## src/rtl/mem_arbiter.sv

```systemverilog
// Arbiter between instruction fetch and the load/store buffer for a single
// byte-serial memory controller; latches the granted request onto the controller ports.
module mem_arbiter #(
  parameter int unsigned ADDR_W       = 32,
  parameter int unsigned DATA_W       = 32,
  parameter int unsigned STARVE_LIMIT = 4
) (
  input  logic              clk_in,
  input  logic              rst_in,
  input  logic              rdy_in,
  input  logic              flush_in,

  input  logic              if_req_in,
  input  logic [ADDR_W-1:0] if_addr_in,
  output logic              if_ack_out,
  output logic [DATA_W-1:0] if_inst_out,

  input  logic              ls_req_in,
  input  logic              ls_rw_in,
  input  logic              ls_sgn_in,
  input  logic [2:0]        ls_width_in,
  input  logic [ADDR_W-1:0] ls_addr_in,
  input  logic [DATA_W-1:0] ls_wdata_in,
  output logic              ls_ack_out,
  output logic [DATA_W-1:0] ls_rdata_out,

  output logic              mc_inst_en_out,
  output logic [ADDR_W-1:0] mc_inst_addr_out,
  input  logic              mc_inst_rdy_in,
  input  logic [DATA_W-1:0] mc_inst_in,

  output logic              mc_data_en_out,
  output logic              mc_data_rw_out,
  output logic              mc_data_sgn_out,
  output logic [2:0]        mc_data_width_out,
  output logic [ADDR_W-1:0] mc_data_addr_out,
  output logic [DATA_W-1:0] mc_data_wdata_out,
  input  logic              mc_data_rdy_in,
  input  logic [DATA_W-1:0] mc_data_in
);

  localparam int unsigned CNT_W = (STARVE_LIMIT < 1) ? 1 : $clog2(STARVE_LIMIT + 1);
  localparam logic [CNT_W-1:0] CNT_MAX = CNT_W'(STARVE_LIMIT);

  typedef enum logic [1:0] {
    IDLE,
    INST_BUSY,
    DATA_BUSY,
    INST_DRAIN
  } state_t;

  state_t           state;
  logic [CNT_W-1:0] starve_cnt;
  logic             if_pend;
  logic             if_wins;

  // A flushed fetch is never pending; IF only beats a pending LSB once starved.
  always_comb begin
    if_pend = if_req_in && !flush_in;
    if_wins = if_pend && (!ls_req_in || (starve_cnt == CNT_MAX));
  end

  always_ff @(posedge clk_in) begin
    if (!rst_in) begin
      state             <= IDLE;
      starve_cnt        <= '0;
      if_ack_out        <= 1'b0;
      if_inst_out       <= '0;
      ls_ack_out        <= 1'b0;
      ls_rdata_out      <= '0;
      mc_inst_en_out    <= 1'b0;
      mc_inst_addr_out  <= '0;
      mc_data_en_out    <= 1'b0;
      mc_data_rw_out    <= 1'b0;
      mc_data_sgn_out   <= 1'b0;
      mc_data_width_out <= '0;
      mc_data_addr_out  <= '0;
      mc_data_wdata_out <= '0;
    end else if (rdy_in) begin
      if_ack_out <= 1'b0;
      ls_ack_out <= 1'b0;
      case (state)
        IDLE: begin
          if (if_wins) begin
            mc_inst_addr_out <= if_addr_in;
            mc_inst_en_out   <= 1'b1;
            starve_cnt       <= '0;
            state            <= INST_BUSY;
          end else if (ls_req_in) begin
            mc_data_rw_out    <= ls_rw_in;
            mc_data_sgn_out   <= ls_sgn_in;
            mc_data_width_out <= ls_width_in;
            mc_data_addr_out  <= ls_addr_in;
            mc_data_wdata_out <= ls_wdata_in;
            mc_data_en_out    <= 1'b1;
            state             <= DATA_BUSY;
            if (!if_pend)
              starve_cnt <= '0;
            else if (starve_cnt != CNT_MAX)
              starve_cnt <= starve_cnt + 1'b1;
          end else begin
            starve_cnt <= '0;
          end
        end
        INST_BUSY: begin
          if (flush_in) begin
            // A flush coinciding with the done pulse needs no drain.
            if (mc_inst_rdy_in) begin
              mc_inst_en_out <= 1'b0;
              state          <= IDLE;
            end else begin
              state <= INST_DRAIN;
            end
          end else if (mc_inst_rdy_in) begin
            if_inst_out    <= mc_inst_in;
            if_ack_out     <= 1'b1;
            mc_inst_en_out <= 1'b0;
            state          <= IDLE;
          end
        end
        INST_DRAIN: begin
          if (mc_inst_rdy_in) begin
            mc_inst_en_out <= 1'b0;
            state          <= IDLE;
          end
        end
        DATA_BUSY: begin
          if (mc_data_rdy_in) begin
            if (mc_data_rw_out)
              ls_rdata_out <= mc_data_in;
            ls_ack_out     <= 1'b1;
            mc_data_en_out <= 1'b0;
            state          <= IDLE;
          end
        end
        default: state <= IDLE;
      endcase
    end
  end

endmodule
```

## config.mk

```make
export PLATFORM = ihp-sg13g2
export DESIGN_NAME = mem_arbiter
export DESIGN_NICKNAME = d
export VERILOG_FILES = /design/src/rtl/mem_arbiter.sv
export SDC_FILE = /design/constraint.sdc
export NUM_CORES = 1
export LEC_CHECK = 0
export BUFFER_PORTS_ARGS = -buffer_cell sg13g2_buf_2
export CORE_MARGIN = 20
export CORE_UTILIZATION = 45
export CTS_CLUSTER_DIAMETER = 40
export DETAILED_ROUTE_END_ITERATION = 8
export PLACE_DENSITY = 0.73
export SKIP_LAST_GASP = 1
export SLEW_MARGIN = 40
export SYNTH_ARGS = -nofsm -noshare
export SYNTH_HDL_FRONTEND = slang
export SYNTH_SLANG_ARGS = --single-unit
```

## constraint.sdc

```tcl
create_clock -name clk_in -period 1.3 [get_ports clk_in]
set_input_delay 0.065 -clock clk_in [delete_from_list [all_inputs] [get_ports clk_in]]
set_output_delay 0.065 -clock clk_in [all_outputs]
set_load 0.01 [all_outputs]
```

# Yosys cells after proc, flatten, opt, wreduce, memory -nomap -nowiden
# Index checks and enable logic that the tools add are counted.
[classes] add_sub_neg=1 eq_ne=12 n_mux=23 bitwise_logic=2 n_reduce_logical=17
[ops] cell="$reduce_and A4 Y1" n=4
[ops] cell="$mux W2" n=6
[ops] cell="$mux W3" n=4
[ops] cell="$mux W1" n=10
[ops] cell="$reduce_and A3 Y1" n=3
[ops] cell="$ne A2 B2 Y1 const B" n=4
[ops] cell="$pmux W2 S4" n=1
[ops] cell="$ne A3 B3 Y1 const B" n=2
[ops] cell="$reduce_and A5 Y1" n=1
[ops] cell="$eq A2 B2 Y1 const B" n=2
[ops] cell="$ne A4 B2 Y1 const B" n=1
[ops] cell="$pmux W1 S2" n=2
[ops] cell="$reduce_bool A2 Y1" n=2
[ops] cell="$add A3 B1 Y3 const B" n=1
[ops] cell="$eq A3 B3 Y1 const B" n=1
[ops] cell="$eq A2 B1 Y1 const B" n=1
[ops] cell="$logic_and A1 B1 Y1" n=2
[ops] cell="$logic_not A1 Y1" n=2
[ops] cell="$logic_not A2 Y1" n=1
[ops] cell="$ne A2 B1 Y1 const B" n=1
[ops] cell="$not A1 Y1" n=2
[ops] cell="$reduce_or A2 Y1" n=1
[ops] cell="$logic_or A1 B1 Y1" n=1
[word_totals] ff_bits=174 in_bits=173 out_inout_bits=169

# Longest topological paths before layout
# Gate-level depths: netlist of the first run.
[logic_depth] depth_word=5 ltp_mapped=8 depth_no_buf=4

# Worst setup path before layout of the first run
# No wires, ideal clock.
[synth_path] kind="register -> register" from="reg state[1]" to="reg mc_data_addr_out[23]" setup_ns=0.122 t_arrival_ns=1.028 required_time_ns=1.178 setup_slack_ns=0.150 stages_incl_launch_ff=9 synth_period_minus_slack_ns=1.150 cell_sequence="dfrbpq_1 > nand2b_2 > or2_1 > buf_4 > nor3_2 > buf_4 > buf_8 > buf_8 > mux2_1"
[synth_between] elab_chain_len=2
[synth_rtl] item="from (decl)" line_no="52" rtl="state_t state;"
[synth_rtl] item="from (signal assigned)" line_no="65" rtl="state <= IDLE;"
[synth_rtl] item="from (signal assigned)" line_no="88" rtl="state <= INST_BUSY;"
[synth_rtl] item="from (signal assigned)" line_no="96" rtl="state <= DATA_BUSY;"
[synth_rtl] item="$logic_not A2 Y1" line_no="82" rtl="case (state)"
[synth_rtl] item="$reduce_and A4 Y1 (no line)"
[synth_rtl] item="to (signal assigned)" line_no="93" rtl="mc_data_addr_out <= ls_addr_in;"
[synth_rtl] item="to (decl)" line_no="36" rtl="output logic [ADDR_W-1:0] mc_data_addr_out,"
# No other way between the ends.
# A chain may end at the register's enable or synchronous reset.

# Worst setup path after layout of the first run
[layout_path] from="reg state[1]" to="reg mc_data_addr_out[26]"
# Same word-level chain as after synthesis.

==> metrics.yaml, run 1 <==
status:
  status: "finished with violations"
  failed_checks: "max-fanout violations"
floorplan:
  core-area_um2: 32400
  design.die.area_um2: 49600
  fp.dieH_um: 223
  inserted_tap_cell_count: 0
  pin_count: 342
  core.rowCount: 47
  initial_core_util_pct: 46.3
  die_w_um: 223
routing:
  via_count: 7641
  route.final.wire_length_mm: 42.1
  remaining_drc_errors: 0
  detail_route.first_pass.iterations: 4
  detailroute.wirelength.metal4_um: 956
  detailedRoute.firstIterationViolations: 334
  wirelength_metal2_mm: 22.1
  vias_per_cell: 4.96
  wire_length_on_metal3_mm: 19.0
  ant_nets: 0
  detail_route.wl_per_cell_um: 27.3
worst_setup_path:
  crit_path_start: "state[1]"
  crit_path_cell_trace: "nand2b_2 > or2_2 > nor3_2 > buf_4 > buf_2 > mux2_1"
  critical-path-top-delay-family: "simple AND/OR/NAND/NOR gates"
  timing.critical_path.from_type: "flip-flop"
  timing.critical_path.required_ps: 1550
  worst-path-buf-inv: 2
  worst-endpoint-arrival_ps: 1480
  worst_setup_path_end_kind: "flip-flop"
  critPathMaxStageDelay_ps: 190
  setup.worst_path.class: "reg2reg"
  slowest_stage: "sg13g2_mux2_1"
  crit-reg2reg-launch: "state[1]"
  cp_max_fo: 7
sta:
  finalHoldViolCount: 0
  fanout_violations: 1
  upper_clock_frequency_limit_mhz: 815
  final.min_clock_period_ps: 1230
  unrepaired_setup_endpoints_after_global_routing: "yes"
  worst_pin_slew_ps: 196
  fin_tns_setup_ps: 0
  timing.final.max_slew_violations: 0
  worst_relative_slew_slack_pct: 92.2
  final-setup-viol-count: 0
  share_of_the_clock_period_used_by_the_worst_path_after_layout_pct: 94.4
  finalClockSkew_ps: 5.11
final_layout:
  layoutNonFillerInstCount: 1542
  proportion_of_layout_cells_with_a_drive_suffix_above_1_pct: 27.2
  insertedDiodeCount: 0
  final_net_count: 1703
  syn2layout_area_growth_pct: 59.8
global_routing:
  track_usage_pct: 11.2
  first_global_vias: 8268
  grt_start_max_net_pins: 17
  globalRouteOverflowTotal: 0
  grt_first_pass_wirelength_mm: 62.0
  antenna_found_initial: 0
worst_hold_path:
  worst_hold_path_type: "in2reg"
  start_point_of_the_worst_hold_path: "ls_req_in"
pwr:
  power_density_nw_per_um2: 589
  switching_power_mw: 2.28
  share_comb_of_total_power_pct: 8.4
  max-vdd-ir-drop_mv: 12.6
  power_switching_share_pct: 16.2
  power_frac_seq_pct: 53.0
  p_int_mw: 11.8
  relative_contribution_of_the_clock_network_to_total_power_pct: 38.6
  power.static_leakage_nw: 764
cts:
  cts_max_level: 5
  clk_transition_reported_paths_ps: 30
  cts.path.max_buffers: 3
  clk_root_buffer_cell: "sg13g2_buf_8"
  cts_tree: "built"
  tritoncts_num_sinks: 174
  worst_skew_pair.late_latency_ps: 370
  cts_made_buffers: 49
logic_synthesis:
  synth.top_cells.by_count: "sg13g2_and2_1 (236), sg13g2_dfrbpq_1 (174), sg13g2_mux2_1 (133)"
  synthTopCellsByArea: "sg13g2_dfrbpq_1 (57%), sg13g2_mux2_1 (16%), sg13g2_and2_1 (14%), sg13g2_a21oi_1 (2.4%), sg13g2_nand2b_1 (2.0%)"
  synth_largest_type_area_fraction_pct: 56.8
  netlist-cell-type-count: 28
  synth.most_common_cell: "sg13g2_and2_1"
  synth_top_area_cell: "sg13g2_dfrbpq_1"
  ys_seq_elements: 174
  synth_instances: 752
  synthesis.area_per_instance_um2: 20.0
  postSynth.topFlopCell: "sg13g2_dfrbpq_1"
  synth-seq-area-share_pct: 56.8
  synth.yosys.warnings: 1
  post_synth_design_cell_area_um2: 15000
place:
  place.detailed.instances: 1304
  gp_routability_congestion: 0.613
  numPortBuffers: 341
  hpwl_mm: 28.5
job:
  drv_cap: 0
-- registers in the layout, summed over array words and instances (netlist names) --
signal and count:
if_inst_out 32, ls_rdata_out 32, mc_data_addr_out 32, mc_data_wdata_out 32
mc_inst_addr_out 32, mc_data_width_out 3, starve_cnt 3, state 2
if_ack_out 1, ls_ack_out 1, mc_data_en_out 1, mc_data_rw_out 1
mc_data_sgn_out 1, mc_inst_en_out 1
-- kinds of logic (layout without fill, tap and decap cells) --
group,count (synthesis),count (layout),synth area share (%)
muxes,133,133,16.1
other,1,174,0.0483
xor gates and xnor gates,1,1,0.0967
buffers and inverters,65,682,4.28
and+or+nand+nor,329,329,19.6
AOI/OAI and AO/OA,49,49,3.09
DFF,174,174,56.8
-- worst min-delay path: stages --
cell	delay [ps]
sg13g2_buf_2	60
sg13g2_nor2_1	50
sg13g2_a21oi_1	70
sg13g2_o21ai_1	80
sg13g2_a21oi_1	30
-- cell type report --
type                            count  area [um^2]
Sequential cell                   174         8520
Fill cell                        1285         8420
Timing Repair Buffer              611         6730
Multi-Input combinational cell    512         5840
Clock buffer                       49         1500
Tie cell                          174         1260
Clock inverter                     14         76.2
Inverter                            8         43.5
-- layer usage --
layer   share of wire [%]  vias to the layer above  GRT usage [%]
Metal5                  0                        -              0
Metal4                2.3                        0          0.286
Metal3                 45                      140           17.8
Metal2                 53                     3507           27.6
Metal1                  -                     3994              -
-- power by group through the flow --
stage	logic, mW	clock network, mW	registers (mW)
floorplan	0.421	0	7.56
global placement	0.807	0	7.54
detailed placement	0.818	0	7.55
CTS	1.14	5.50	7.48
global route	1.28	5.76	7.49
finish	1.19	5.45	7.48
-- what timing repair did --
| item | 4_1_cts | 5_1_grt |
|---|---|---|
| resized for setup | 0 | 7 |
| hold buffers | 169 | 0 |
| endpoints found under the hold margin | 169 | 0 |
| setup buffers | 0 | 6 |
| setup endpoints to repair | 0 | 70 |
-- cells in the final DEF (no fill, tap or decap), types with 2 or more instances in the layout --
master / instances
sg13g2_a22oi_1: 2
sg13g2_dfrbpq_1: 174
sg13g2_buf_8: 38
sg13g2_buf_1: 78
sg13g2_buf_4: 6
sg13g2_and2_1: 236
sg13g2_mux2_1: 133
sg13g2_a21oi_1: 39
sg13g2_nand2_1: 37
sg13g2_tiehi: 174
sg13g2_nor3_2: 2
sg13g2_nand4_1: 2
sg13g2_nand2b_1: 33
sg13g2_nor2_1: 8
sg13g2_a221oi_1: 2
sg13g2_or3_1: 2
sg13g2_nand3_1: 2
sg13g2_inv_1: 22
sg13g2_dlygate4sd3_1: 169
sg13g2_buf_2: 353
sg13g2_buf_16: 16
sg13g2_nor3_1: 2
sg13g2_o21ai_1: 5
-- final timing paths --
check,to,slack (ps),cells past startpoint
max,mc_data_addr_out[26],70,6
min,state[1],30,5
max reg2reg,mc_data_addr_out[26],70,6
min reg2reg,if_inst_out[14],300,2
-- through the flow --
step / worst slack, ps / cell area (um^2) / power (mW) / utilization, % / hold slack, ps
6_report: 72.4 / 24000 / 14.1 / 74.0 / 29.3
5_1_grt: -27.2 / 24000 / 14.5 / 74.0 / 32.0
2_1_floorplan: 150 / 16300 / 7.98 / - / 152
4_1_cts: 1.06 / 23900 / 14.1 / 73.8 / 11.5
3_5_place_dp: 12.1 / 19600 / 8.36 / 60.4 / 240
3_3_place_gp: 36.6 / 19600 / 8.35 / 60.4 / 236
No activity file was read; power rests on OpenSTA's default activity.
==> run 2, diff against run 1 <==
--- a/config.mk
+++ b/config.mk
@@ -10,9 +10,9 @@
 export CORE_UTILIZATION = 45
 export CTS_CLUSTER_DIAMETER = 40
 export DETAILED_ROUTE_END_ITERATION = 8
-export PLACE_DENSITY = 0.73
+export PLACE_DENSITY = 0.77
 export SKIP_LAST_GASP = 1
-export SLEW_MARGIN = 40
+export SLEW_MARGIN = 25
 export SYNTH_ARGS = -nofsm -noshare
 export SYNTH_HDL_FRONTEND = slang
 export SYNTH_SLANG_ARGS = --single-unit
==> run 2 against run 1 <==
  * The run still ends with max-fanout violations unresolved
  * Largest power group unchanged
  * Flip-flop and latch count is the same
  * First-iteration DRC count up 10%
  * Critical path depth is 1 higher
==> metrics.yaml, run 2 (synthesized netlist as in run 1, its figures left out) <==
global_routing:
  first_global_vias: 8270
  antenna_found_initial: 0
  globalRouteOverflowTotal: 0
  grt_first_pass_wirelength_mm: 62.4
  grt_start_max_net_pins: 17
  track_usage_pct: 11.2
worst_setup_path:
  r2r_slack_ps: 70
  crit-reg2reg-launch: "state[1]"
  worst_r2r_endpoint: "mc_inst_addr_out[26]"
  slowest_stage: "sg13g2_mux2_1"
  worst-endpoint-arrival_ps: 1480
  timing.critical_path.required_ps: 1550
  worst_setup_path_end_kind: "flip-flop"
  setup.worst_path.class: "reg2reg"
  crit_path_cell_trace: "nand2b_2 > or2_1 > buf_1 > nor3_2 > buf_8 > buf_2 > mux2_1"
  r2r_cells: 7
  critPathMaxStageDelay_ps: 180
  timing.critical_path.from_type: "flip-flop"
  cp_max_fo: 6
worst_hold_path:
  start_point_of_the_worst_hold_path: "flush_in"
  hold_depth: 5
  worst_hold_path_type: "in2reg"
  min_to: "if_inst_out[26]"
sta:
  finalHoldViolCount: 0
  worst_pin_slew_ps: 171
  upper_clock_frequency_limit_mhz: 811
  unrepaired_setup_endpoints_after_global_routing: "yes"
  final-setup-viol-count: 0
  fin_tns_setup_ps: 0
  worst_relative_slew_slack_pct: 93.2
  timing.final.max_slew_violations: 0
  final.min_clock_period_ps: 1230
  finalClockSkew_ps: 5.53
  share_of_the_clock_period_used_by_the_worst_path_after_layout_pct: 94.9
  fanout_violations: 1
final_layout:
  insertedDiodeCount: 0
  layout_commonest_cell: "sg13g2_buf_2"
  proportion_of_layout_cells_with_a_drive_suffix_above_1_pct: 27.9
  final_net_count: 1697
  layout.cells.most_common_list: "sg13g2_buf_2 (359), sg13g2_and2_1 (236), sg13g2_dfrbpq_1 (174), sg13g2_tiehi (174), sg13g2_dlygate4sd3_1 (168)"
  syn2layout_area_growth_pct: 60.0
  register_area_um2: 8520
  layout.filler_cells: 1257
  layoutNonFillerInstCount: 1536
  multi_input_area_um2: 5840
floorplan:
  initial_core_util_pct: 46.3
  fp.dieH_um: 223
  inserted_tap_cell_count: 0
  design.die.area_um2: 49600
  core-area_um2: 32400
  core.rowCount: 47
  die_w_um: 223
  pin_count: 342
routing:
  remaining_drc_errors: 0
  vias_per_cell: 5.05
  via_count: 7761
  wire_length_on_metal3_mm: 19.1
  wirelength_metal2_mm: 22.2
  ant_nets: 0
  route.final.wire_length_mm: 42.6
  detailroute.wirelength.metal4_mm: 1.26
  detailedRoute.firstIterationViolations: 369
  detail_route.first_pass.iterations: 4
  detail_route.wl_per_cell_um: 27.7
status:
  status: "finished with violations"
  failed_checks: "max-fanout violations"
cts:
  cts_max_level: 5
  cts_made_buffers: 49
  clk_transition_reported_paths_ps: 30
  tritoncts_num_sinks: 174
  clk_root_buffer_cell: "sg13g2_buf_8"
  cts_tree: "built"
  cts.path.max_buffers: 3
  worst_skew_pair.late_latency_ps: 370
place:
  place.detailed.instances: 1298
  gp_routability_congestion: 0.609
  numPortBuffers: 341
  hpwl_mm: 28.5
pwr:
  power.static_leakage_nw: 768
  power_density_nw_per_um2: 589
  power_mw: 14.1
  max-vdd-ir-drop_mv: 13.7
job:
  drv_cap: 0
[run 2: layout make-up]
type | count | area share [%]
flip-flops and latches | 174 | 35.5
repair buffers | 605 | 28.2
multi-input cells | 512 | 24.3
clock buffers | 49 | 6.26
tie cells | 174 | 5.26
clock inverters | 14 | 0.317
inverters | 8 | 0.181
[run 2: layer usage]
metal | GRT usage [%] | vias up | part of all wire [%]
Metal2 | 27.6 | 3589 | 52
Metal4 | 0.501 | 4 | 3.0
Metal3 | 17.6 | 188 | 45
Metal1 | - | 3980 | -
Metal5 | 0 | - | 0.096
[run 2: worst max path at each step]
stage                            endpoint     start  slack [ps]
CTS                  mc_data_addr_out[28]  state[1]           6
floorplan            mc_data_addr_out[23]  state[1]         150
global placement    mc_data_wdata_out[13]  state[1]          10
global route          mc_inst_addr_out[5]  state[1]         -20
detailed placement   mc_data_addr_out[28]  state[1]        -150
finish               mc_inst_addr_out[26]  state[1]          70
[run 2: metrics by stage]
step | hold slack, ps | worst slack [ps] | cell area (um^2) | utilization, %
after global routing | 34.7 | -15.1 | 24000 | 74.1
after floorplan | 152 | 150 | 16300 | -
after global placement | 237 | 11.8 | 19600 | 60.4
after detailed placement | 239 | -146 | 19600 | 60.4
final | 50.6 | 66.6 | 24000 | 74.1
after CTS | 18.9 | 5.98 | 24000 | 73.9
[run 2: critical path: cells and delay by family (launching register included)]
kind / cells / cell delay (ps)
AND/OR/NAND/NOR: 3 / 400
buffers and inverters: 3 / 370
multiplexers: 1 / 180
flip-flops: 1 / 170
[run 2: where the power goes]
group,total (mW),internal [mW],switching (mW)
registers,7.48,7.43,0.0519
clock network,5.46,3.68,1.78
logic,1.21,0.738,0.469
[run 2: timing repair]
action,CTS,global route
hold buffers,168,0
resized for setup,3,10
hold endpoints to repair,170,0
pin swaps,2,3
setup endpoints to repair,17,64
setup buffers,5,3
==> run 3, diff against run 2 <==
--- a/config.mk
+++ b/config.mk
@@ -6,9 +6,9 @@
 export NUM_CORES = 1
 export LEC_CHECK = 0
 export BUFFER_PORTS_ARGS = -buffer_cell sg13g2_buf_2
-export CORE_MARGIN = 20
+export CORE_MARGIN = 35
 export CORE_UTILIZATION = 45
-export CTS_CLUSTER_DIAMETER = 40
+export CTS_CLUSTER_DIAMETER = 150
 export DETAILED_ROUTE_END_ITERATION = 8
 export PLACE_DENSITY = 0.77
 export SKIP_LAST_GASP = 1
==> run 3 against run 2 <==
  * The run still ends with max-fanout violations unresolved
  * Power up 0.34%
  * Largest power group unchanged
  * Clock skew increased by 3.4 ps
  * Via count is 1.5% higher
  * Critical endpoint is now mc_inst_addr_out[16]
==> metrics.yaml, run 3 (synthesized netlist as in run 1, its figures left out) <==
sta:
  fanout_violations: 1
  final-setup-viol-count: 0
  final.min_clock_period_ps: 1230
  post_route_worst_setup_slack_ps: 65.8
  worst_relative_slew_slack_pct: 92.2
  finalHoldViolCount: 0
  fin_tns_setup_ps: 0
  share_of_the_clock_period_used_by_the_worst_path_after_layout_pct: 94.9
  worst_pin_slew_ps: 194
  timing.final.max_slew_violations: 0
  upper_clock_frequency_limit_mhz: 810
  hold_ws_ps: 31.9
  unrepaired_setup_endpoints_after_global_routing: "no"
  finalClockSkew_ps: 8.96
worst_setup_path:
  worst-path-buf-inv: 3
  timing.critical_path.from_type: "flip-flop"
  timing.critical_path.required_ps: 1550
  critical-path-top-delay-family: "simple AND/OR/NAND/NOR gates"
  crit_path_cell_trace: "nand2b_2 > or2_1 > buf_1 > nor3_2 > buf_8 > buf_1 > mux2_1"
  worst_path_most_repeated_cell: "sg13g2_buf_1"
  worst-endpoint-arrival_ps: 1480
  setup.worst_path.class: "reg2reg"
  critPathMaxStageDelay_ps: 200
  slowest_stage: "sg13g2_mux2_1"
  worst_r2r_endpoint: "mc_inst_addr_out[16]"
  crit_path_start: "state[1]"
  cp_max_fo: 6
  worst_setup_path_end_kind: "flip-flop"
  r2r_cells: 7
  crit-reg2reg-launch: "state[1]"
  r2r_slack_ps: 70
cts:
  cts_max_level: 5
  tritoncts_num_sinks: 174
  cts_tree: "built"
  cts_made_buffers: 49
  cts.path.max_buffers: 3
  clk_transition_reported_paths_ps: 30
  clk_root_buffer_cell: "sg13g2_buf_8"
  worst_skew_pair.late_latency_ps: 370
status:
  failed_checks: "max-fanout violations"
  status: "finished with violations"
routing:
  detail_route.wl_per_cell_um: 32.0
  remaining_drc_errors: 0
  via_count: 7879
  vias_per_cell: 5.13
  ant_nets: 0
  detail_route.first_pass.iterations: 4
  detailedRoute.firstIterationViolations: 484
  route.final.wire_length_mm: 49.1
global_routing:
  track_usage_pct: 9.80
  first_global_vias: 8310
  grt_first_pass_wirelength_mm: 69.6
  globalRouteOverflowTotal: 0
  antenna_found_initial: 0
  grt_start_max_net_pins: 17
floorplan:
  core.rowCount: 47
  initial_core_util_pct: 46.3
  fp.dieH_um: 253
  die_w_um: 253
  pin_count: 342
  core-area_um2: 32400
  design.die.area_um2: 63800
  inserted_tap_cell_count: 0
final_layout:
  layout_commonest_cell: "sg13g2_buf_2"
  proportion_of_layout_cells_with_a_drive_suffix_above_1_pct: 27.5
  layoutNonFillerInstCount: 1535
  syn2layout_area_growth_pct: 60.0
  layout.cells.most_common_list: "sg13g2_buf_2 (353), sg13g2_and2_1 (236), sg13g2_dfrbpq_1 (174), sg13g2_tiehi (174), sg13g2_dlygate4sd3_1 (168)"
  final_net_count: 1696
  insertedDiodeCount: 0
pwr:
  power.static_leakage_nw: 774
  power_density_nw_per_um2: 591
  max-vdd-ir-drop_mv: 11.5
place:
  detailedPlace.worstSlack_ps: 25.5
  place.detailed.instances: 1299
  gp_routability_congestion: 0.621
  hpwl_mm: 34.0
  numPortBuffers: 341
worst_hold_path:
  worst_hold_path_type: "in2reg"
  start_point_of_the_worst_hold_path: "flush_in"
  min_to: "if_inst_out[26]"
  hold_depth: 5
job:
  drv_cap: 0
run 3: changes by cell type in the layout (fill, tap and decap cells not counted):
cell / previous run / this run
sg13g2_buf_1: 62 / 68
sg13g2_buf_4: 6 / 3
sg13g2_buf_2: 359 / 353
sg13g2_buf_8: 43 / 45
run 3: repair_timing:
action,4_1_cts,5_1_grt
endpoints found under the hold margin,168,0
setup endpoints to repair,0,16
resized for setup,0,2
setup buffers,0,5
hold buffers,168,0
run 3: layout make-up:
type / instances / area, um^2
Clock buffer: 49 / 1500
Clock inverter: 14 / 76.2
Fill cell: 1232 / 8390
Inverter: 8 / 43.5
Multi-Input combinational cell: 512 / 5840
Sequential cell: 174 / 8520
Tie cell: 174 / 1260
Timing Repair Buffer: 604 / 6770
run 3: worst max-delay path by stage:
stage | to | slack, ps | depth (start not counted)
2_1_floorplan | mc_data_addr_out[23] | 150 | 8
3_3_place_gp | mc_data_addr_out[10] | 40 | 6
3_5_place_dp | mc_data_addr_out[11] | 30 | 6
4_1_cts | mc_data_addr_out[11] | 9 | 6
5_1_grt | mc_data_wdata_out[21] | 2 | 7
6_report | mc_inst_addr_out[16] | 70 | 7
run 3: worst reg2reg max path, stage delays in order (launching register included):
cell             delay [ps]
sg13g2_dfrbpq_1         180
sg13g2_nand2b_2         130
sg13g2_or2_1            150
sg13g2_buf_1             90
sg13g2_nor3_2           100
sg13g2_buf_8            110
sg13g2_buf_1            160
sg13g2_mux2_1           200
run 3: routing by layer:
| layer | vias to the layer above | GRT usage [%] | part of all wire [%] | wire, um |
|---|---|---|---|---|
| Metal1 | 3973 | - | - | - |
| Metal2 | 3660 | 23.6 | 51 | 25000 |
| Metal3 | 246 | 16.2 | 46 | 22600 |
| Metal4 | 0 | 0.106 | 3.1 | 1540 |
| Metal5 | - | 0 | 0 | 0 |
run 3: power by group:
| group | total (mW) | switching, mW | internal, mW |
|---|---|---|---|
| Sequential | 7.48 | 0.0496 | 7.43 |
| Combinational | 1.22 | 0.489 | 0.735 |
| Clock | 5.49 | 1.81 | 3.68 |
| Total | 14.2 | 2.35 | 11.8 |
run 3: per-stage QoR:
step / instance area, um^2 / power (mW) / util (%)
after floorplan: 16300 / 7.98 / -
after global placement: 19700 / 8.38 / 60.6
after detailed placement: 19700 / 8.39 / 60.6
after CTS: 24000 / 14.1 / 74.0
after global routing: 24000 / 14.6 / 74.1
final: 24000 / 14.2 / 74.1
